**src/rtl/imem_loader.sv**
```systemverilog
// imem_loader
//   Receives a program image as a byte stream and writes it into the
//   instruction memory as 32-bit little-endian words. The CPU is held
//   while a session runs, and stays held if the image is rejected.
//   Image format: 16-bit word count N (low byte first), then N*4 bytes.
//
// Ports
//   clk, rst_n          clock, asynchronous active-low reset
//   start               session open pulse (taken in IDLE/DONE/ERR only)
//   rx_data/valid/ready byte stream handshake
//   mem_we/a/d          registered instruction memory write port (word index)
//   cpu_hold            CPU stall request
//   busy                header or payload in progress
//   done                one-cycle pulse on successful completion
//   error               image too large; held until the next start
module imem_loader #(
    parameter int BASE_ADDR = 256,
    parameter int DEPTH     = 192,
    parameter int AW        = 8
) (
    input  logic          clk,
    input  logic          rst_n,
    input  logic          start,
    input  logic [7:0]    rx_data,
    input  logic          rx_valid,
    output logic          rx_ready,
    output logic          mem_we,
    output logic [AW-1:0] mem_a,
    output logic [31:0]   mem_d,
    output logic          cpu_hold,
    output logic          busy,
    output logic          done,
    output logic          error
);

    // Byte address one past the last word of the memory.
    localparam logic [31:0] END_ADDR = 32'(BASE_ADDR) + 32'(DEPTH) * 32'd4;

    typedef enum logic [2:0] {
        S_IDLE, S_HDR_LO, S_HDR_HI, S_BYTE, S_WRITE, S_DONE, S_ERR
    } state_t;

    state_t        state, state_nxt;
    logic [15:0]   count;
    logic [1:0]    byte_cnt;
    logic [23:0]   word_asm;
    logic [AW-1:0] index;

    logic        xfer;
    logic        start_ok;
    logic [15:0] hdr_n;
    logic [31:0] hdr_end;
    logic        oversize;
    logic        last_word;

    assign xfer     = rx_valid && rx_ready;
    assign start_ok = start && (state == S_IDLE || state == S_DONE || state == S_ERR);

    // Full word count as it is completed by the high header byte.
    assign hdr_n    = {rx_data, count[7:0]};
    // Image end address against the memory end; all 16 bits of N take part.
    assign hdr_end  = 32'(BASE_ADDR) + {14'd0, hdr_n, 2'b00};
    assign oversize = hdr_end > END_ADDR;

    assign last_word = (16'(index) + 16'd1) == count;

    // State register
    always_ff @(posedge clk or negedge rst_n) begin
        if (!rst_n) state <= S_IDLE;
        else        state <= state_nxt;
    end

    // Next-state logic
    always_comb begin
        state_nxt = state;
        case (state)
            S_IDLE, S_DONE, S_ERR: if (start) state_nxt = S_HDR_LO;
            S_HDR_LO:              if (xfer) state_nxt = S_HDR_HI;
            S_HDR_HI: begin
                if (xfer) begin
                    if (oversize)           state_nxt = S_ERR;
                    else if (hdr_n == 16'd0) state_nxt = S_DONE;
                    else                    state_nxt = S_BYTE;
                end
            end
            S_BYTE:   if (xfer && byte_cnt == 2'd3) state_nxt = S_WRITE;
            S_WRITE:  state_nxt = last_word ? S_DONE : S_BYTE;
            default:  state_nxt = S_IDLE;
        endcase
    end

    // Moore outputs
    always_comb begin
        rx_ready = 1'b0;
        busy     = 1'b0;
        cpu_hold = 1'b0;
        error    = 1'b0;
        case (state)
            S_HDR_LO, S_HDR_HI, S_BYTE: begin
                rx_ready = 1'b1;
                busy     = 1'b1;
                cpu_hold = 1'b1;
            end
            S_WRITE: begin
                busy     = 1'b1;
                cpu_hold = 1'b1;
            end
            S_ERR: begin
                cpu_hold = 1'b1;
                error    = 1'b1;
            end
            default: ;
        endcase
    end

    // Datapath: header count, word assembly and the registered write port.
    // The write is launched on the edge that takes the 4th byte, so mem_we
    // lines up with the WRITE state cycle.
    always_ff @(posedge clk or negedge rst_n) begin
        if (!rst_n) begin
            count    <= '0;
            byte_cnt <= '0;
            word_asm <= '0;
            index    <= '0;
            mem_we   <= 1'b0;
            mem_a    <= '0;
            mem_d    <= '0;
            done     <= 1'b0;
        end else begin
            mem_we <= 1'b0;
            done   <= (state_nxt == S_DONE) && (state != S_DONE);

            if (start_ok) index <= '0;

            if (state == S_HDR_LO && xfer) count[7:0] <= rx_data;

            if (state == S_HDR_HI && xfer) begin
                count[15:8] <= rx_data;
                byte_cnt    <= '0;
            end

            if (state == S_BYTE && xfer) begin
                byte_cnt <= byte_cnt + 2'd1;
                case (byte_cnt)
                    2'd0: word_asm[7:0]   <= rx_data;
                    2'd1: word_asm[15:8]  <= rx_data;
                    2'd2: word_asm[23:16] <= rx_data;
                    default: begin
                        mem_we <= 1'b1;
                        mem_a  <= index;
                        mem_d  <= {rx_data, word_asm};
                    end
                endcase
            end

            if (state == S_WRITE) index <= index + 1'b1;
        end
    end

endmodule

```
**config.mk**
```make
export PLATFORM = ihp-sg13g2
export DESIGN_NAME = imem_loader
export DESIGN_NICKNAME = d
export VERILOG_FILES = /design/src/rtl/imem_loader.sv
export SDC_FILE = /design/constraint.sdc
export NUM_CORES = 1
export LEC_CHECK = 0
export BUFFER_PORTS_ARGS = -buffer_cell sg13g2_buf_2
export CAP_MARGIN = 15
export CELL_PAD_IN_SITES_DETAIL_PLACEMENT = 0
export CELL_PAD_IN_SITES_GLOBAL_PLACEMENT = 1
export CORE_UTILIZATION = 45
export DETAILED_ROUTE_END_ITERATION = 7
export PLACE_DENSITY = 0.74
export RECOVER_POWER = 50
export SLEW_MARGIN = 0
export SYNTH_ARGS = -nofsm -noshare
export SYNTH_HDL_FRONTEND = slang
export SYNTH_SLANG_ARGS = --single-unit
```
**constraint.sdc**
```tcl
create_clock -name clk -period 2.28 [get_ports clk]
set_input_delay 0.228 -clock clk [delete_from_list [all_inputs] [get_ports clk]]
set_output_delay 0.228 -clock clk [all_outputs]
set_load 0.01 [all_outputs]
```
* Yosys cells after proc, flatten, opt, wreduce, memory -nomap -nowiden
Cells that the tools add are included.
Widths: inputs -> output; s select.
** Word-level totals
- Register bits after elaboration :: 95
- Input bits :: 12
- Output and inout port bits :: 46
- Word-level logic and storage cells :: 71
** Operators by class
- Add/subtract/negate cells :: 4
- Magnitude comparators :: 1
- Equality and inequality tests :: 12
- Multiplexer cells :: 18
- Bitwise logic cells :: 1
- Reductions and logical operators :: 23
** Operators by type and width (count)
- $mux 3 :: 7
- $add 9x18->19 const A :: 1
- $gt 19x11->1 const B :: 1
- $eq 9x16->1 :: 1
- $logic_not 16->1 :: 1
- $mux 8 :: 2
- $pmux 3 s5 :: 1
- $eq 3x3->1 const B :: 4
- $add 8x1->9 const B :: 1
- $reduce_or 3->1 :: 3
- $add 8x1->8 const B :: 1
- $reduce_and 2->1 :: 4
- $logic_and 1x1->1 :: 7
- $eq 3x2->1 const B :: 2
- $mux 1 :: 6
- $reduce_or 5->1 :: 1
- $eq 2x2->1 const B :: 2
- $mux 2 :: 2
- $reduce_bool 2->1 :: 2
- $reduce_or 4->1 :: 1
- $eq 3x1->1 const B :: 1
- $logic_not 3->1 :: 1
- $ne 3x3->1 const B :: 1
- $add 2x1->2 const B :: 1
- 4 further kinds :: 5

* Logic depth before layout (Yosys ltp)
Gate-level depths: netlist of run 1.
- Depth after elaboration :: 9
- Mapped depth :: 8
- Gate-level depth less buffers :: 6

* Worst setup path before layout of run 1
OpenSTA, ideal clock, no wires.
- Kind :: reg2reg
- From :: reg index[1]
- To :: reg done
- Library setup time :: 0.139 ns
- Data arrival time :: 1.089 ns
- Data required time :: 2.141 ns
- Slack :: 1.053 ns
- Cell stages (with the launch flop) :: 9
- Path buffers :: 2
- Clock period less this slack :: 1.227 ns
- Path through :: dfrbpq_1 > buf_8 > and4_1 > buf_8 > xnor2_1 > and3_1 > nand4_1 > or3_1 > a221oi_1
** Between the ends
- Longest elaborated chain between the ends :: 6
** Ends and longest elaborated chain
- from (decl) :: RTL line 47 : logic [AW-1:0] index;
- from (signal assigned) :: RTL line 156 : if (state == S_WRITE) index <= index + 1'b1;
- $add 8x1->9 :: RTL line 65 : assign last_word = (16'(index) + 16'd1) == count;
- $eq 9x16->1 :: RTL line 65
- $mux 3 :: RTL line 87 : S_WRITE: state_nxt = last_word ? S_DONE : S_BYTE;
- $pmux 3 s5 :: RTL line 76 : case (state)
- $eq 3x3->1 :: RTL line 131 : done <= (state_nxt == S_DONE) && (state != S_DONE);
- $logic_and 1x1->1 :: RTL line 131
- to (signal assigned) :: RTL line 131
- to (decl) :: RTL line 32 : output logic done,
No other way between the ends.
A chain may end at the register's enable or synchronous reset.

* Worst setup path after layout of run 1
- From :: reg state[2]
- To :: reg mem_d[7]
** Between the ends
- Longest elaborated chain between the ends :: 6
- Elaborated cells between the ends (all ways) :: 8
- Those cells by class :: eq/ne: 3; mux: 1; reduce/logical: 4
** Ends and longest elaborated chain
- from (decl) :: RTL line 43 : state_t state, state_nxt;
- from (signal assigned) :: RTL line 70 : else state <= state_nxt;
- $eq 3x1->1 (tied with other cells) :: RTL line 98 : case (state)
- $reduce_or 3->1 :: RTL line 98
- $mux 1 :: RTL line 98
- $logic_and 1x1->1 :: RTL line 56 : assign xfer = rx_valid && rx_ready;
- $logic_and 1x1->1 (*) :: RTL line 142 : if (state == S_BYTE && xfer) begin
- $reduce_and 2->1 (no source line) (*)
- to (signal assigned) :: RTL line 151 : mem_d <= {rx_data, word_asm};
- to (decl) :: RTL line 29 : output logic [31:0] mem_d,
Every way passes the cells marked *; elsewhere a longest branch is shown, timed or not.

==> metrics.log, run 1 <==
[metrics] detailed-route vias per instance: 6.45
[metrics] per-cell routed wire length: 29.9 um
[metrics] final cycle utilization of the critical path: 64.2%
[metrics] required arrival time at the worst endpoint: 2.50 ns
[metrics] pin slew with the least headroom to its limit: 0.454 ns
[metrics] height of the die: 165 um
[metrics] clock network latency to the later pin of the worst-skew pair: 0.33 ns
[metrics] Max VDD drop: 6.85 mV
[metrics] routed length on Metal3: 5720 um
[metrics] Highest Signal Layer: Metal4
[metrics] number of DRC markers after the initial detailed-route iteration: 103
[metrics] length of routed Metal4 wiring: 161 um
[metrics] number of instances on the worst hold path: 2
[metrics] total power consumption of the routed design: 5.31 mW
[metrics] Synth cell types: 29
[metrics] most frequent standard cell in the layout excluding fill and tap cells: sg13g2_dfrbpq_1
[metrics] Post-CTS Setup Inserts: 0
[metrics] leading cell types in the layout, fill and taps excluded: 95 x sg13g2_dfrbpq_1, 82 x sg13g2_mux2_1, 48 x sg13g2_buf_1
[metrics] Tmin final: 1.46 ns
[metrics] most used flip-flop cell after synthesis: sg13g2_dfrbpq_1
[metrics] Comb power frac: 20.5%
[metrics] final-stage net count: 428
[metrics] pin count of the biggest net entering global routing: 17
[metrics] type of the most critical hold path: in -> reg
[metrics] library cell appearing most often on the critical path: sg13g2_buf_1
[metrics] layout cell share with drive strength beyond 1: 13.0%
[metrics] Max Root-Sink Buffers: 2
[metrics] CP bufs+invs: 2
[metrics] core region area: 16700 um2
[metrics] Row Count: 34
[metrics] smallest setup slack after layout: 0.816 ns
[metrics] static leakage: 557 nW
[metrics] gate count of the mapped netlist: 330
[metrics] initial antenna violation count: 0
[metrics] Port Buffers: 57
[metrics] FF-to-FF setup slack: 0.82 ns
[metrics] TritonCTS clock tree: done
[metrics] run status: finished, violations left
[metrics] gpl congestion: 0.483
[metrics] Initial Util: 45.7%
[metrics] worst r2r path cells: 6
[metrics] area taken by flip-flops and latches: 4650 um2
[metrics] Multi-input gate area: 2780 um2
[metrics] slowest cell delay on critical path: 0.23 ns
[metrics] Total Die Area: 27300 um2
[metrics] number of fillers in the final layout: 924
[metrics] Pwr Density: 625 nW/um2
[metrics] number of warnings reported in the yosys synthesis log: 1
[metrics] post-synthesis cell area: 7620 um2
[metrics] wire length of the first global-routing pass: 19800 um
[metrics] syn nets: 342
[metrics] delay-heaviest family, CP: simple AND/OR/NAND/NOR gates
[metrics] crit end category: register
[metrics] Die Width: 165 um
[metrics] remaining max-slew budget at the tightest pin: 81.9%
[metrics] sequential share of power: 62.0%
[metrics] Critical-path top delay cell: sg13g2_dfrbpq_1
[metrics] Critical R2R Launch: state[2]
[metrics] number of storage elements in the synthesis netlist: 95
[metrics] top-level I/O count: 58
[metrics] f_max: 683 MHz
[metrics] clock buffer count from CTS: 17
[metrics] area added between synthesis and finish: 11.7%
[metrics] total congestion overflow: 0
[metrics] TNS Setup: 0 ns
[metrics] average size of a mapped cell: 23.1 um2
[metrics] clock-pin slew on the worst setup and hold paths: 0.04 ns
[metrics] Final Routed Wirelength: 12400 um
[metrics] inserted tap cell count: 0
[metrics] vias in the first global route: 2967
[metrics] HPWL after detailed placement: 9300 um
[metrics] start point of the worst min-delay path: rx_data[1]
[metrics] Antenna Diode Count: 0
[metrics] total routing resource utilization after global routing: 6.56%
[metrics] Worst Setup Path Type: reg -> reg
[metrics] switching share of power: 21.1%
[metrics] master cell of the clock root buffer: sg13g2_buf_4
[metrics] number of optimization iterations in the first detailed-route pass: 4
[metrics] failing checks: fanout limit
[metrics] share of total power in the clock network: 17.5%
[metrics] H-tree depth reported by CTS: 4
[metrics] post-detailed-route DRC marker count: 0
[metrics] post-layout instance area: 8510 um2
[metrics] number of nets with antenna violations after detailed routing: 0
[metrics] max-fanout violation count: 1
[metrics] sequence of cells on the critical path: nand3b_1, or2_1, nor2_1, buf_1, buf_1, mux2_1
[metrics] skew final: 0.00553 ns
[metrics] final-report hold violation count: 0
[metrics] switching power summed over all nets: 1.12 mW
[metrics] design internal power: 4.19 mW
[metrics] arrival time worst endpoint: 1.68 ns
[metrics] total routed wire length on the Metal2 layer: 6520 um
[metrics] number of setup violations in the final report: 0
[metrics] startpoint types: register
[metrics] post-cts sizing count: 0
[metrics] number of pins with negative max-slew slack in the final report: 0
[metrics] RSZ-0062 raised after global routing: false
[metrics] sink count of the clock tree: 95
[metrics] peak fanout along the critical path: 8
[metrics] hold slack: 0.150 ns
[metrics] worst setup timing slack at the placement stage: 0.739 ns
[metrics] count of vias placed by the detailed router: 2676
[metrics] hold-fix buffers at CTS: 0
[metrics] end point of the most critical hold path: mem_d[25]
[metrics] sequential share of the synthesized area: 61.1%
[metrics] Area after DPL: 8150 um2
[metrics] number of maximum-capacitance constraint violations: 0
[metrics] Critical R2R Capture: mem_d[7]
-- area by class of cell --
type / count / share of cell area [%]
Timing Repair Buffer: 82 / 7.72
Clock inverter: 1 / 0.0640
Sequential cell: 95 / 54.7
Multi-Input combinational cell: 217 / 32.7
Inverter: 3 / 0.192
Clock buffer: 17 / 4.61
-- cell usage after synthesis, types with 2 or more instances --
| cell | instances | area share [%] |
|---|---|---|
| sg13g2_nor2_1 | 15 | 1.4 |
| sg13g2_or3_1 | 2 | 0.33 |
| sg13g2_xnor2_1 | 6 | 1.1 |
| sg13g2_nor3_1 | 6 | 0.71 |
| sg13g2_nand2_1 | 18 | 1.7 |
| sg13g2_nor2b_1 | 3 | 0.36 |
| sg13g2_nand2b_1 | 11 | 1.3 |
| sg13g2_or2_1 | 4 | 0.48 |
| sg13g2_buf_2 | 4 | 0.48 |
| sg13g2_mux2_1 | 82 | 20 |
| sg13g2_o21ai_1 | 22 | 2.6 |
| sg13g2_nand4_1 | 4 | 0.57 |
| sg13g2_nand3b_1 | 4 | 0.67 |
| sg13g2_nor2_2 | 2 | 0.29 |
| sg13g2_nand3_1 | 4 | 0.48 |
| sg13g2_a21oi_1 | 9 | 1.1 |
| sg13g2_xor2_1 | 3 | 0.57 |
| sg13g2_inv_1 | 3 | 0.21 |
| sg13g2_nor4_1 | 5 | 0.71 |
| sg13g2_buf_1 | 8 | 0.76 |
| sg13g2_buf_8 | 3 | 0.93 |
| sg13g2_dfrbpq_1 | 95 | 61 |
| sg13g2_a21o_1 | 4 | 0.67 |
| sg13g2_and2_1 | 8 | 0.95 |
-- metrics by stage --
stage,std cells,util [%]
after CTS,415,51.3
after detailed placement,397,49.0
after floorplan,330,-
final,415,51.1
after global placement,397,49.0
after global routing,415,51.1
-- sequential cells by signal, summed over array words and instances, names as in the netlist --
register and flops:
mem_d 32, word_asm 24, count 16, index 8, mem_a 8, state 3, byte_cnt 2, done 1
mem_we 1
-- logic make-up after synthesis --
| logic type | share of synthesized area (%) |
|---|---|
| multiplexers | 19.5 |
| AO/OA/AOI/OAI | 4.69 |
| buffers and inverters | 2.38 |
| XOR/XNOR | 1.72 |
| flip-flops | 61.1 |
| AND/OR/NAND/NOR | 10.6 |
-- power groups by stage --
| stage | Sequential [mW] | Combinational (mW) | Clock, mW |
|---|---|---|---|
| after floorplan | 3.27 | 0.783 | 0 |
| after global placement | 3.32 | 1.10 | 0 |
| after detailed placement | 3.33 | 1.11 | 0 |
| after CTS | 3.31 | 1.12 | 0.949 |
| after global routing | 3.36 | 1.21 | 1.01 |
| final | 3.30 | 1.09 | 0.930 |
-- worst max-delay path by stage --
stage / from / endpoint / slack (ns) / cells past startpoint
global placement: rx_valid / mem_d[29] / 0.79 / 7
CTS: state[2] / mem_d[7] / 0.79 / 6
floorplan: index[1] / done / 1.05 / 8
detailed placement: rx_valid / mem_d[7] / 0.74 / 7
finish: state[2] / mem_d[7] / 0.82 / 6
global route: index[1] / done / 0.67 / 6
-- routing by layer --
metal | vias to the layer above | GRT usage (%)
Metal5 | - | 0
Metal4 | 0 | 0
Metal3 | 24 | 10.9
Metal2 | 1245 | 15.9
Metal1 | 1407 | -
Power figures use the tool's default switching activity.
==> run 2, diff against run 1 <==
--- a/config.mk
+++ b/config.mk
@@ -9,7 +9,7 @@
 export CAP_MARGIN = 15
 export CELL_PAD_IN_SITES_DETAIL_PLACEMENT = 0
 export CELL_PAD_IN_SITES_GLOBAL_PLACEMENT = 1
-export CORE_UTILIZATION = 45
+export CORE_UTILIZATION = 43
 export DETAILED_ROUTE_END_ITERATION = 7
 export PLACE_DENSITY = 0.74
 export RECOVER_POWER = 50
==> constraint.sdc (replaced) <==
create_clock -name clk -period 1.2 [get_ports clk]
set_input_delay 0.12 -clock clk [delete_from_list [all_inputs] [get_ports clk]]
set_output_delay 0.12 -clock clk [all_outputs]
set_load 0.01 [all_outputs]
==> metrics.log, run 2 (synthesized netlist as in run 1, its figures left out) <==
[metrics] run status: finished, violations left (unchanged)
[metrics] failing checks: fanout limit, setup timing (was fanout limit)
[metrics] end point of the most critical hold path: state[0] (was mem_d[25])
[metrics] Total Die Area: 28300 um2 (was 27300 um2)
[metrics] Worst Setup Path Type: reg -> reg (unchanged)
[metrics] height of the die: 168 um (was 165 um)
[metrics] start point of the worst min-delay path: rx_valid (was rx_data[1])
[metrics] Pwr Density: 1150 nW/um2 (was 625 nW/um2)
[metrics] Initial Util: 44.7% (was 45.7%)
[metrics] number of setup violations in the final report: 2 (was 0)
[metrics] total congestion overflow: 0 (unchanged)
[metrics] inserted tap cell count: 0 (unchanged)
[metrics] Final Routed Wirelength: 13100 um (was 12400 um)
[metrics] pin count of the biggest net entering global routing: 17 (unchanged)
[metrics] static leakage: 552 nW (was 557 nW)
[metrics] Critical R2R Capture: done (was mem_d[7])
[metrics] core region area: 17000 um2 (was 16700 um2)
[metrics] final cycle utilization of the critical path: 105% (was 64.2%)
[metrics] layout cell share with drive strength beyond 1: 17.8% (was 13.0%)
[metrics] skew final: 0.00289 ns (was 0.00553 ns)
[metrics] max-fanout violation count: 1 (unchanged)
[metrics] remaining max-slew budget at the tightest pin: 90.2% (was 81.9%)
[metrics] number of standard cells in the layout, taps in and fillers out: 466 (was 415)
[metrics] Max Root-Sink Buffers: 2 (unchanged)
[metrics] post-layout instance area: 9060 um2 (was 8510 um2)
[metrics] FF-to-FF setup slack: -0.06 ns (was 0.82 ns)
[metrics] gpl congestion: 0.496 (was 0.483)
[metrics] smallest setup slack after layout: -0.0603 ns (was 0.816 ns)
[metrics] master cell of the clock root buffer: sg13g2_buf_4 (unchanged)
[metrics] Antenna Diode Count: 0 (unchanged)
[metrics] number of maximum-capacitance constraint violations: 0 (unchanged)
[metrics] clock-pin slew on the worst setup and hold paths: 0.03 ns (was 0.04 ns)
[metrics] detailed-route vias per instance: 6.05 (was 6.45)
[metrics] register ranked first by flip-flop count: mem_d (unchanged)
[metrics] Row Count: 34 (unchanged)
[metrics] largest registers: mem_d x32, word_asm x24, count x16 (unchanged)
[metrics] final-stage net count: 479 (was 428)
[metrics] arrival time worst endpoint: 1.45 ns (was 1.68 ns)
[metrics] pin slew with the least headroom to its limit: 0.245 ns (was 0.454 ns)
[metrics] worst r2r path cells: 6 (unchanged)
[metrics] number of nets with antenna violations after detailed routing: 0 (unchanged)
[metrics] number of optimization iterations in the first detailed-route pass: 4 (unchanged)
[metrics] crit end category: register (unchanged)
[metrics] startpoint types: register (unchanged)
[metrics] most frequent standard cell in the layout excluding fill and tap cells: sg13g2_dfrbpq_1 (unchanged)
[metrics] RSZ-0062 raised after global routing: true (was false)
[metrics] leading cell types in the layout, fill and taps excluded: 91 x sg13g2_dfrbpq_1, 82 x sg13g2_mux2_1, 78 x sg13g2_buf_1 (was 95 x sg13g2_dfrbpq_1, 82 x sg13g2_mux2_1, 48 x sg13g2_buf_1)
[metrics] final core area utilization: 53.2% (was 51.1%)
[metrics] number of instances on the worst hold path: 4 (was 2)
[metrics] number of fillers in the final layout: 943 (was 924)
[metrics] Multi-input gate area: 2790 um2 (was 2780 um2)
[metrics] total power consumption of the routed design: 10.4 mW (was 5.31 mW)
[metrics] clock network latency to the later pin of the worst-skew pair: 0.34 ns (was 0.33 ns)
[metrics] Die Width: 168 um (was 165 um)
[metrics] number of pins with negative max-slew slack in the final report: 0 (unchanged)
[metrics] top-level I/O count: 58 (unchanged)
[metrics] TritonCTS clock tree: done (unchanged)
[metrics] HPWL after detailed placement: 9970 um (was 9300 um)
[metrics] required arrival time at the worst endpoint: 1.39 ns (was 2.50 ns)
[metrics] number of DRC markers after the initial detailed-route iteration: 132 (was 103)
[metrics] post-detailed-route DRC marker count: 0 (unchanged)
[metrics] Area after DPL: 8610 um2 (was 8150 um2)
[metrics] Critical R2R Launch: index[3] (was state[2])
[metrics] per-cell routed wire length: 28.2 um (was 29.9 um)
[metrics] hold slack: 0.0885 ns (was 0.150 ns)
[metrics] flip-flop count of the largest register, all copies and words added: 32 (unchanged)
[metrics] vias in the first global route: 3132 (was 2967)
[metrics] Max VDD drop: 9.88 mV (was 6.85 mV)
[metrics] H-tree depth reported by CTS: 4 (unchanged)
[metrics] wire length of the first global-routing pass: 21100 um (was 19800 um)
[metrics] final-report hold violation count: 0 (unchanged)
[metrics] peak fanout along the critical path: 4 (was 8)
[metrics] TNS Setup: -0.0646 ns (was 0 ns)
[metrics] initial antenna violation count: 0 (unchanged)
[metrics] area taken by flip-flops and latches: 4660 um2 (was 4650 um2)
[metrics] Port Buffers: 57 (unchanged)
[metrics] f_max: 793 MHz (was 683 MHz)
[metrics] count of vias placed by the detailed router: 2820 (was 2676)
[metrics] area added between synthesis and finish: 19.0% (was 11.7%)
[metrics] hold-fix buffers at CTS: 0 (unchanged)
[metrics] total routing resource utilization after global routing: 6.70% (was 6.56%)
[metrics] Tmin final: 1.26 ns (was 1.46 ns)
[metrics] worst setup timing slack at the placement stage: -0.0991 ns (was 0.739 ns)
[metrics] clock buffer count from CTS: 17 (unchanged)
[metrics] cell count after placement: 444 (was 397)
[metrics] type of the most critical hold path: in -> reg (unchanged)
[metrics] sink count of the clock tree: 95 (unchanged)
==> run 2: critical path, cell delays in order (launching register included) <==
cell and delay (ns):
sg13g2_dfrbpq_2 0.20, sg13g2_and4_1 0.20, sg13g2_xnor2_1 0.10, sg13g2_and3_1 0.13, sg13g2_nand4_1 0.16, sg13g2_or3_1 0.18
sg13g2_a221oi_1 0.14
==> run 2: final cells by class <==
class | instances | area share, %
clock buffer | 17 | 4.32
timing repair buffer | 133 | 13.2
multi-input combinational | 217 | 30.8
clock inverter | 1 | 0.0600
sequential | 95 | 51.4
inverter | 3 | 0.220
==> run 2: per-layer routing <==
layer	wire length, um	up-vias	GRT usage, %
Metal5	2	-	0
Metal4	141	2	0.178
Metal3	5720	27	10.5
Metal2	7280	1268	16.9
Metal1	-	1523	-
==> run 2: repair_timing <==
item	CTS	global route
gates resized for setup	9	8
pin swaps	7	11
setup endpoints to repair	6	22
setup buffers	1	6
==> run 2: where the power goes <==
group,switching (mW),total (mW),internal (mW)
clock,0.741,1.75,1.01
combinational,1.02,2.40,1.38
sequential,0.427,6.24,5.81
total,2.19,10.4,8.20
==> run 2: how the worst max path moves through the flow <==
stage	cells past startpoint	start	to	slack, ns
6_report	6	index[3]	done	-0.06
5_1_grt	6	index[3]	done	-0.16
3_5_place_dp	6	index[3]	done	-0.1
4_1_cts	6	index[2]	done	-0.08
3_3_place_gp	6	index[3]	done	-0.04
2_1_floorplan	8	index[1]	done	-0.03
==> run 3, diff against run 2 <==
--- a/config.mk
+++ b/config.mk
@@ -9,7 +9,7 @@
 export CAP_MARGIN = 15
 export CELL_PAD_IN_SITES_DETAIL_PLACEMENT = 0
 export CELL_PAD_IN_SITES_GLOBAL_PLACEMENT = 1
-export CORE_UTILIZATION = 43
+export CORE_UTILIZATION = 45
 export DETAILED_ROUTE_END_ITERATION = 7
 export PLACE_DENSITY = 0.74
 export RECOVER_POWER = 50
==> constraint.sdc (replaced) <==
create_clock -name clk -period 1.5 [get_ports clk]
set_input_delay 0.15 -clock clk [delete_from_list [all_inputs] [get_ports clk]]
set_output_delay 0.15 -clock clk [all_outputs]
set_load 0.01 [all_outputs]
==> metrics.log, run 3 (synthesized netlist as in run 1, its figures left out) <==
[metrics] clock-pin slew on the worst setup and hold paths: 0.04 ns (was 0.03 ns)
[metrics] total routing resource utilization after global routing: 6.27% (was 6.70%)
[metrics] register ranked first by flip-flop count: mem_d (unchanged)
[metrics] number of pins with negative max-slew slack in the final report: 0 (unchanged)
[metrics] height of the die: 165 um (was 168 um)
[metrics] layout cell share with drive strength beyond 1: 13.8% (was 17.8%)
[metrics] Tmin final: 1.38 ns (was 1.26 ns)
[metrics] per-cell routed wire length: 28.5 um (was 28.2 um)
[metrics] count of vias placed by the detailed router: 2631 (was 2820)
[metrics] final core area utilization: 51.7% (was 53.2%)
[metrics] Worst Setup Path Type: reg -> reg (unchanged)
[metrics] TritonCTS clock tree: done (unchanged)
[metrics] gpl congestion: 0.484 (was 0.496)
[metrics] master cell of the clock root buffer: sg13g2_buf_4 (unchanged)
[metrics] number of nets with antenna violations after detailed routing: 0 (unchanged)
[metrics] number of DRC markers after the initial detailed-route iteration: 148 (was 132)
[metrics] crit end category: register (unchanged)
[metrics] total power consumption of the routed design: 8.07 mW (was 10.4 mW)
[metrics] failing checks: fanout limit (was fanout limit, setup timing)
[metrics] final-stage net count: 440 (was 479)
[metrics] number of maximum-capacitance constraint violations: 0 (unchanged)
[metrics] top-level I/O count: 58 (unchanged)
[metrics] routed length on Metal3: 5670 um (was 5720 um)
[metrics] Pwr Density: 938 nW/um2 (was 1150 nW/um2)
[metrics] initial antenna violation count: 0 (unchanged)
[metrics] total congestion overflow: 0 (unchanged)
[metrics] flip-flop count of the largest register, all copies and words added: 32 (unchanged)
[metrics] H-tree depth reported by CTS: 4 (unchanged)
[metrics] Antenna Diode Count: 0 (unchanged)
[metrics] final cycle utilization of the critical path: 91.8% (was 105%)
[metrics] Initial Util: 45.7% (was 44.7%)
[metrics] area added between synthesis and finish: 13.0% (was 19.0%)
[metrics] RSZ-0062 raised after global routing: false (was true)
[metrics] Final Routed Wirelength: 12200 um (was 13100 um)
[metrics] HPWL after detailed placement: 9240 um (was 9970 um)
[metrics] Port Buffers: 57 (unchanged)
[metrics] number of optimization iterations in the first detailed-route pass: 4 (unchanged)
[metrics] clock network latency to the later pin of the worst-skew pair: 0.33 ns (was 0.34 ns)
[metrics] remaining max-slew budget at the tightest pin: 89.2% (was 90.2%)
[metrics] required arrival time at the worst endpoint: 1.69 ns (was 1.39 ns)
[metrics] worst r2r path cells: 6 (unchanged)
[metrics] Row Count: 34 (unchanged)
[metrics] pin count of the biggest net entering global routing: 17 (unchanged)
[metrics] Max VDD drop: 10.0 mV (was 9.88 mV)
[metrics] Die Width: 165 um (was 168 um)
[metrics] arrival time worst endpoint: 1.57 ns (was 1.45 ns)
[metrics] inserted tap cell count: 0 (unchanged)
[metrics] hold-fix buffers at CTS: 0 (unchanged)
[metrics] max-fanout violation count: 1 (unchanged)
[metrics] pin slew with the least headroom to its limit: 0.270 ns (was 0.245 ns)
[metrics] TNS Setup: 0 ns (was -0.0646 ns)
[metrics] clock buffer count from CTS: 17 (unchanged)
[metrics] static leakage: 554 nW (was 552 nW)
[metrics] Total Die Area: 27300 um2 (was 28300 um2)
[metrics] peak fanout along the critical path: 6 (was 4)
[metrics] slowest cell delay on critical path: 0.27 ns (was 0.20 ns)
[metrics] length of routed Metal4 wiring: 54 um (was 141 um)
[metrics] post-detailed-route DRC marker count: 0 (unchanged)
[metrics] number of setup violations in the final report: 0 (was 2)
[metrics] most frequent standard cell in the layout excluding fill and tap cells: sg13g2_dfrbpq_1 (unchanged)
[metrics] run status: finished, violations left (unchanged)
[metrics] skew final: 0.00776 ns (was 0.00289 ns)
[metrics] leading cell types in the layout, fill and taps excluded: 95 x sg13g2_dfrbpq_1, 82 x sg13g2_mux2_1, 57 x sg13g2_buf_1 (was 91 x sg13g2_dfrbpq_1, 82 x sg13g2_mux2_1, 78 x sg13g2_buf_1)
[metrics] largest registers: mem_d x32, word_asm x24, count x16 (unchanged)
[metrics] core region area: 16700 um2 (was 17000 um2)
[metrics] detailed-route vias per instance: 6.16 (was 6.05)
[metrics] vias in the first global route: 2825 (was 3132)
[metrics] type of the most critical hold path: in -> reg (unchanged)
[metrics] sink count of the clock tree: 95 (unchanged)
[metrics] number of instances on the worst hold path: 2 (was 4)
[metrics] wire length of the first global-routing pass: 19000 um (was 21100 um)
[metrics] startpoint types: register (unchanged)
[metrics] total routed wire length on the Metal2 layer: 6460 um (was 7280 um)
[metrics] Max Root-Sink Buffers: 2 (unchanged)
[metrics] f_max: 726 MHz (was 793 MHz)
[metrics] Critical-path top delay cell: sg13g2_and4_2 (was sg13g2_dfrbpq_2)
[metrics] sequence of cells on the critical path: and4_2, xnor2_1, and3_1, nand4_1, or3_1, a221oi_1 (was and4_1, xnor2_1, and3_1, nand4_1, or3_1, a221oi_1)
[metrics] final-report hold violation count: 0 (unchanged)
==> run 3: cell type report <==
cell class	count	area, um2
clock buffers	17	392
clock inverters	1	5.44
fillers	903	8050
inverters	3	16.3
multi-input cells	217	2790
flip-flops and latches	95	4650
repair buffers	94	749
==> run 3: critical path, delay by kind of cell, from the launching register on <==
kind                      cells  cell delay (ns)
AOI/OAI and AO/OA             1             0.14
xor gates and xnor gates      1             0.11
DFF                           1             0.25
and+or+nand+nor               4             0.74
==> run 3: power breakdown <==
part	total (mW)	switching [mW]	internal, mW
clock	1.39	0.589	0.805
combinational	1.67	0.730	0.941
sequential	5.01	0.361	4.64
==> run 3: layer usage <==
layer / up-vias / part of all wire, % / track usage [%]
Metal3: 18 / 47 / 10.6
Metal5: - / 0 / 0
Metal2: 1181 / 53 / 15.0
Metal4: 0 / 0.44 / 0
Metal1: 1432 / - / -
==> run 3: final timing paths <==
path / end / startpoint / slack, ns
setup / recovery: done / index[3] / 0.12
hold / removal: word_asm[17] / rx_data[1] / 0.08
setup reg to reg: done / index[3] / 0.12
hold reg to reg: mem_d[29] / mem_d[29] / 0.31
max in group asynchronous: index[7] / rst_n / 0.86
min in group asynchronous: mem_d[26] / rst_n / 0.09
==> run 3: through the flow <==
step                      cell area, um2  hold slack, ns  cells  setup WS [ns]
after floorplan                     7620           0.247    330          0.273
after global placement              8240           0.308    408          0.135
after detailed placement            8240           0.309    408         0.0872
after CTS                           8640          0.0265    426         0.0734
after global routing                8600          0.0554    427        0.00581
final                               8600          0.0751    427          0.123
==> run 3: what timing repair did <==
item / CTS / global route
endpoints found under the hold margin: 0 / 0
endpoints found under the setup margin: 0 / 20
gates resized for setup: 0 / 2
setup buffers: 0 / 1
